$ cat src/rtl/reg_file_sweep.sv
`default_nettype none
// ============================================================================
// Module   : reg_file_sweep
// Brief    : Parametrised multi-read-port register file with a forwarded write
//            port and a one-entry-per-cycle clear sweep.
// Revision : 1.0  initial release
// ============================================================================
module reg_file_sweep #(
    parameter int BITS     = 16,
    parameter int SEL      = 3,
    parameter int NUM_RD   = 3,
    parameter int ZERO_REG = 0,
    parameter int BYPASS   = 1
) (
    input  logic                   clk,
    input  logic                   rst,
    input  logic                   wr_en,
    input  logic [SEL-1:0]         wr_sel,
    input  logic [BITS-1:0]        wr_data,
    output logic                   wr_ready,
    input  logic [NUM_RD*SEL-1:0]  rd_sel,
    output logic [NUM_RD*BITS-1:0] rd_data,
    input  logic                   clr_req,
    output logic                   busy,
    output logic                   clr_done
);
    localparam int             DEPTH      = 2**SEL;
    localparam logic [0:0]     c_IDLE     = 1'b0;
    localparam logic [0:0]     c_CLEAR    = 1'b1;
    localparam logic [SEL-1:0] c_LAST_PTR = SEL'(DEPTH - 1);

    logic [BITS-1:0] mem_q [DEPTH];
    logic [BITS-1:0] mem_d [DEPTH];
    logic [0:0]      state_q, state_d;
    logic [SEL-1:0]  ptr_q, ptr_d;
    logic            clr_done_q, clr_done_d;
    logic            w_wr_accept;

    // A pending clear request blocks the write in the same cycle: clear wins.
    assign wr_ready    = (state_q == c_IDLE) && !clr_req;
    assign w_wr_accept = wr_en && wr_ready;
    assign busy        = (state_q == c_CLEAR);
    assign clr_done    = clr_done_q;

    always_comb begin
        state_d    = state_q;
        ptr_d      = ptr_q;
        clr_done_d = 1'b0;
        mem_d      = mem_q;
        case (state_q)
            c_IDLE: begin
                if (clr_req) begin
                    state_d = c_CLEAR;
                end else if (w_wr_accept && !(ZERO_REG != 0 && wr_sel == '0)) begin
                    mem_d[wr_sel] = wr_data;
                end
            end
            default: begin
                mem_d[ptr_q] = '0;
                ptr_d        = ptr_q + 1'b1;
                if (ptr_q == c_LAST_PTR) begin
                    state_d    = c_IDLE;
                    clr_done_d = 1'b1;
                end
            end
        endcase
    end

    always_ff @(posedge clk or negedge rst) begin
        if (!rst) begin
            state_q    <= c_IDLE;
            ptr_q      <= '0;
            clr_done_q <= 1'b0;
            for (int i = 0; i < DEPTH; i++) begin
                mem_q[i] <= '0;
            end
        end else begin
            state_q    <= state_d;
            ptr_q      <= ptr_d;
            clr_done_q <= clr_done_d;
            mem_q      <= mem_d;
        end
    end

    generate
        for (genvar k = 0; k < NUM_RD; k++) begin : g_rd
            logic [SEL-1:0]  w_sel;
            logic [BITS-1:0] w_data;

            assign w_sel = rd_sel[k*SEL +: SEL];

            // Hard-wired zero register takes precedence over forwarding.
            always_comb begin
                w_data = mem_q[w_sel];
                if (BYPASS != 0 && w_wr_accept && wr_sel == w_sel) begin
                    w_data = wr_data;
                end
                if (ZERO_REG != 0 && w_sel == '0) begin
                    w_data = '0;
                end
            end

            assign rd_data[k*BITS +: BITS] = w_data;
        end
    endgenerate

endmodule
`default_nettype wire

$ cat config.mk
export PLATFORM = asap7
export DESIGN_NAME = reg_file_sweep
export DESIGN_NICKNAME = d
export VERILOG_FILES = /design/src/rtl/reg_file_sweep.sv
export SDC_FILE = /design/constraint.sdc
export NUM_CORES = 1
export LEC_CHECK = 0
export BUFFER_PORTS_ARGS = -buffer_cell BUFx2_ASAP7_75t_R
export CAP_MARGIN = 20
export CORE_ASPECT_RATIO = 1.4
export CORE_MARGIN = 1.2
export CORE_UTILIZATION = 40
export CORNER = TC
export CTS_BUF_LIST = BUFx4_ASAP7_75t_R
export CTS_CLUSTER_DIAMETER = 15
export CTS_CLUSTER_SIZE = 24
export DETAILED_ROUTE_END_ITERATION = 12
export SYNTH_ARGS = -nofsm -noshare
export SYNTH_HDL_FRONTEND = slang
export SYNTH_SLANG_ARGS = --single-unit
$ cat constraint.sdc
# times in ps, capacitances in fF
create_clock -name clk -period 520 [get_ports clk]
set_clock_uncertainty 10 [all_clocks]
set_input_delay 52 -clock clk [delete_from_list [all_inputs] [get_ports clk]]
set_output_delay 52 -clock clk [all_outputs]
set_load 5 [all_outputs]
==> impl_metrics.tcl <==
set metrics [dict create \
    clk_pin_slew_worst_paths_ps 27 \
    dr_wl_m3_um 2520 \
    syn_inst 1172 \
    grt_pass1_vias 10966 \
    initial_utilization 0.406 \
    drt-wirelength-per-cell_um 3.36 \
    grt_max_degree 129 \
    setup_viol 0 \
    cts_max_level 4 \
    synthTopCellsByCount "210 x NAND2x1, 192 x OA211x2, 133 x DFFASRHQNx1" \
    tns_ps 0 \
    drtAntennaViolNets 0 \
    multi_input_area_um2 90.7 \
    synthesis.area_um2 157 \
    drt_iter0_markers 412 \
    end_kind "output port" \
    dieHeight_um 25.9 \
    area_growth_pct 7.64 \
    peakVddDrop_v 0.00215 \
    grt_pass1_wl_um 7130 \
    dieWidth_um 19.2 \
    dr.max_layer_used "M5" \
    cp_max_fo 17 \
    grt_usage 0.121 \
    status "completed" \
    final_hold_viol_count 0 \
    power_leakage_nw 114 \
    hp-class "in -> reg" \
    dpl.hpwl_um 3160 \
    synth_top_area_share 0.320 \
    place_area_um2 166 \
    clock_path_buffers 2 \
    slew_viol_final 0 \
    min_period_ps 479 \
    drive_gt1_frac 0.337 \
    ys.flop_type "DFFASRHQNx1" \
    clock_sinks 133 \
    grt_overflow 0 \
    num_antenna_cells 0 \
    synth_area_leader_cell "DFFASRHQNx1" \
    cts_buffers 17 \
    place.gp.congestion 0.582 \
    synth.avg_cell_area_um2 0.134 \
    synthTopCellsByArea "DFFASRHQNx1 32%, OA211x2 14%, NAND2x1 12%, AO31x2 7.1%, AO22x1 6.8%" \
    final_area_um2 169 \
    tightest_slew_ps 318 \
    ys_ff_latch 133 \
    cp-start-kind "flip-flop" \
    wl_um 5040 \
    drv_cap 0 \
    synth-seq-area-share 0.320 \
    yosysUniqueCellTypes 34 \
    yosys_warnings 1 \
    portBuffers 82 \
    power.density_nw_per_um2 5860 \
    vias 12929 \
    async_flop_share 1.00 \
    core_area_um2 387 \
    critical_path_class "reg -> out" \
    cts-root-buf "BUFx4" \
    num-fill-cells 2066 \
    fmax_mhz 2090 \
    clk_latency_ps 79 \
    num_io_pins 83 \
    die_area_um2 496 \
    fin_nets 1347 \
    relSlewSlack 0.00645 \
    synth_most_common_cell "NAND2x1" \
    rsz0062_at_grt "false" \
    critPathArrivalTime_ps 417 \
    wl_m2_um 1760 \
    drtPass1Iterations 4 \
    required_ps 458 \
    viasPerCell 8.63 \
    seq_area_um2 50.4 \
    drcViolationCount 0 \
    cts_tree "built" \
    period_share 0.921 \
    wl_m4_um 591 \
    row_count 86 \
]
sequential cells by signal (all words and copies together), names as in the netlist:
register,flops
busy,1
clr_done,1
ptr_q,3
mem_q,128
layout by cell type (no fill, tap or decap):
master,Yosys,routed
AND2x2,3,3
AND3x1,50,50
AND4x1,2,2
AND5x1,2,2
AND5x2,6,6
AO21x1,16,16
AO22x1,82,82
AO22x2,30,30
AO31x2,48,48
AOI21x1,1,1
AOI22x1,16,16
BUFx10,0,1
BUFx2,78,91
BUFx3,29,11
BUFx4,0,21
BUFx6f,7,6
DFFASRHQNx1,133,133
INVx1,125,125
INVx2,3,7
INVx3,0,6
INVx4,0,1
INVx5,0,3
NAND2x1,210,210
NAND2x2,3,3
NAND3x2,1,1
NOR2x1,7,7
OA211x2,192,192
OA21x2,3,3
OA33x2,2,2
OR2x2,2,2
OR3x1,99,99
OR4x1,1,1
OR4x2,2,2
TIEHIx1,1,133
XNOR2x1,3,3
XNOR2x2,7,7
XOR2x2,1,1
kinds of logic after synthesis:
family,synth area share
compound gates,0.338
buf+inv,0.103
xor+xnor,0.0115
flops,0.320
other cells,0.000278
simple gates,0.227
critical path, cell delays in order, from the launching register on:
cell         delay, ps
DFFASRHQNx1         69
BUFx3               41
AND5x2              60
NAND2x2             83
AO31x2              44
BUFx2               29
where the power goes:
group	internal, mW	switching, mW	total, mW
combinational	0.193	0.273	0.467
sequential	0.279	0.0537	0.333
clock	0.0692	0.124	0.193
total	0.541	0.451	0.992
area by class of cell:
class,instances,area share
Clock buffer,17,0.0102
Clock inverter,14,0.00628
Inverter,128,0.0333
Multi-Input combinational cell,789,0.535
Sequential cell,133,0.298
Tap cell,172,0.0296
Tie cell,133,0.0343
Timing Repair Buffer,113,0.0536
metal layers:
metal	global-route usage	vias up
M1	-	4373
M2	0.279	7387
M3	0.248	1064
M4	0.0264	105
M5	0.0338	0
M6	0	0
M7	0	-
worst paths after layout:
| check | from | to | slack, ps | cells after the start |
|---|---|---|---|---|
| setup / recovery | busy | rd_data[12] | 41 | 5 |
| setup reg to reg | busy | mem_q[54] | 189 | 4 |
| hold / removal | wr_data[10] | mem_q[42] | 3 | 2 |
| min in group asynchronous | rst | mem_q[89] | 14 | 3 |
| hold reg to reg | mem_q[3] | mem_q[3] | 60 | 1 |
| max in group asynchronous | rst | mem_q[127] | 346 | 4 |
repair_timing:
action / CTS / global route
hold endpoints to repair: 104 / 10
setup buffers: 0 / 0
hold buffers: 9 / 4
gates resized for setup: 0 / 0
stage by stage:
stage	std cells	setup slack (ps)	util	hold WS, ps	total power [mW]
floorplan	1304	223	-	20.8	0.712
global placement	1454	96.7	0.427	59.2	0.793
detailed placement	1454	95.3	0.427	60.3	0.796
CTS	1494	40.1	0.436	0.606	0.985
global route	1499	26.6	0.437	0.00980	1.02
finish	1499	41.1	0.437	3.40	0.992
No activity file was read; power rests on OpenSTA's default activity.
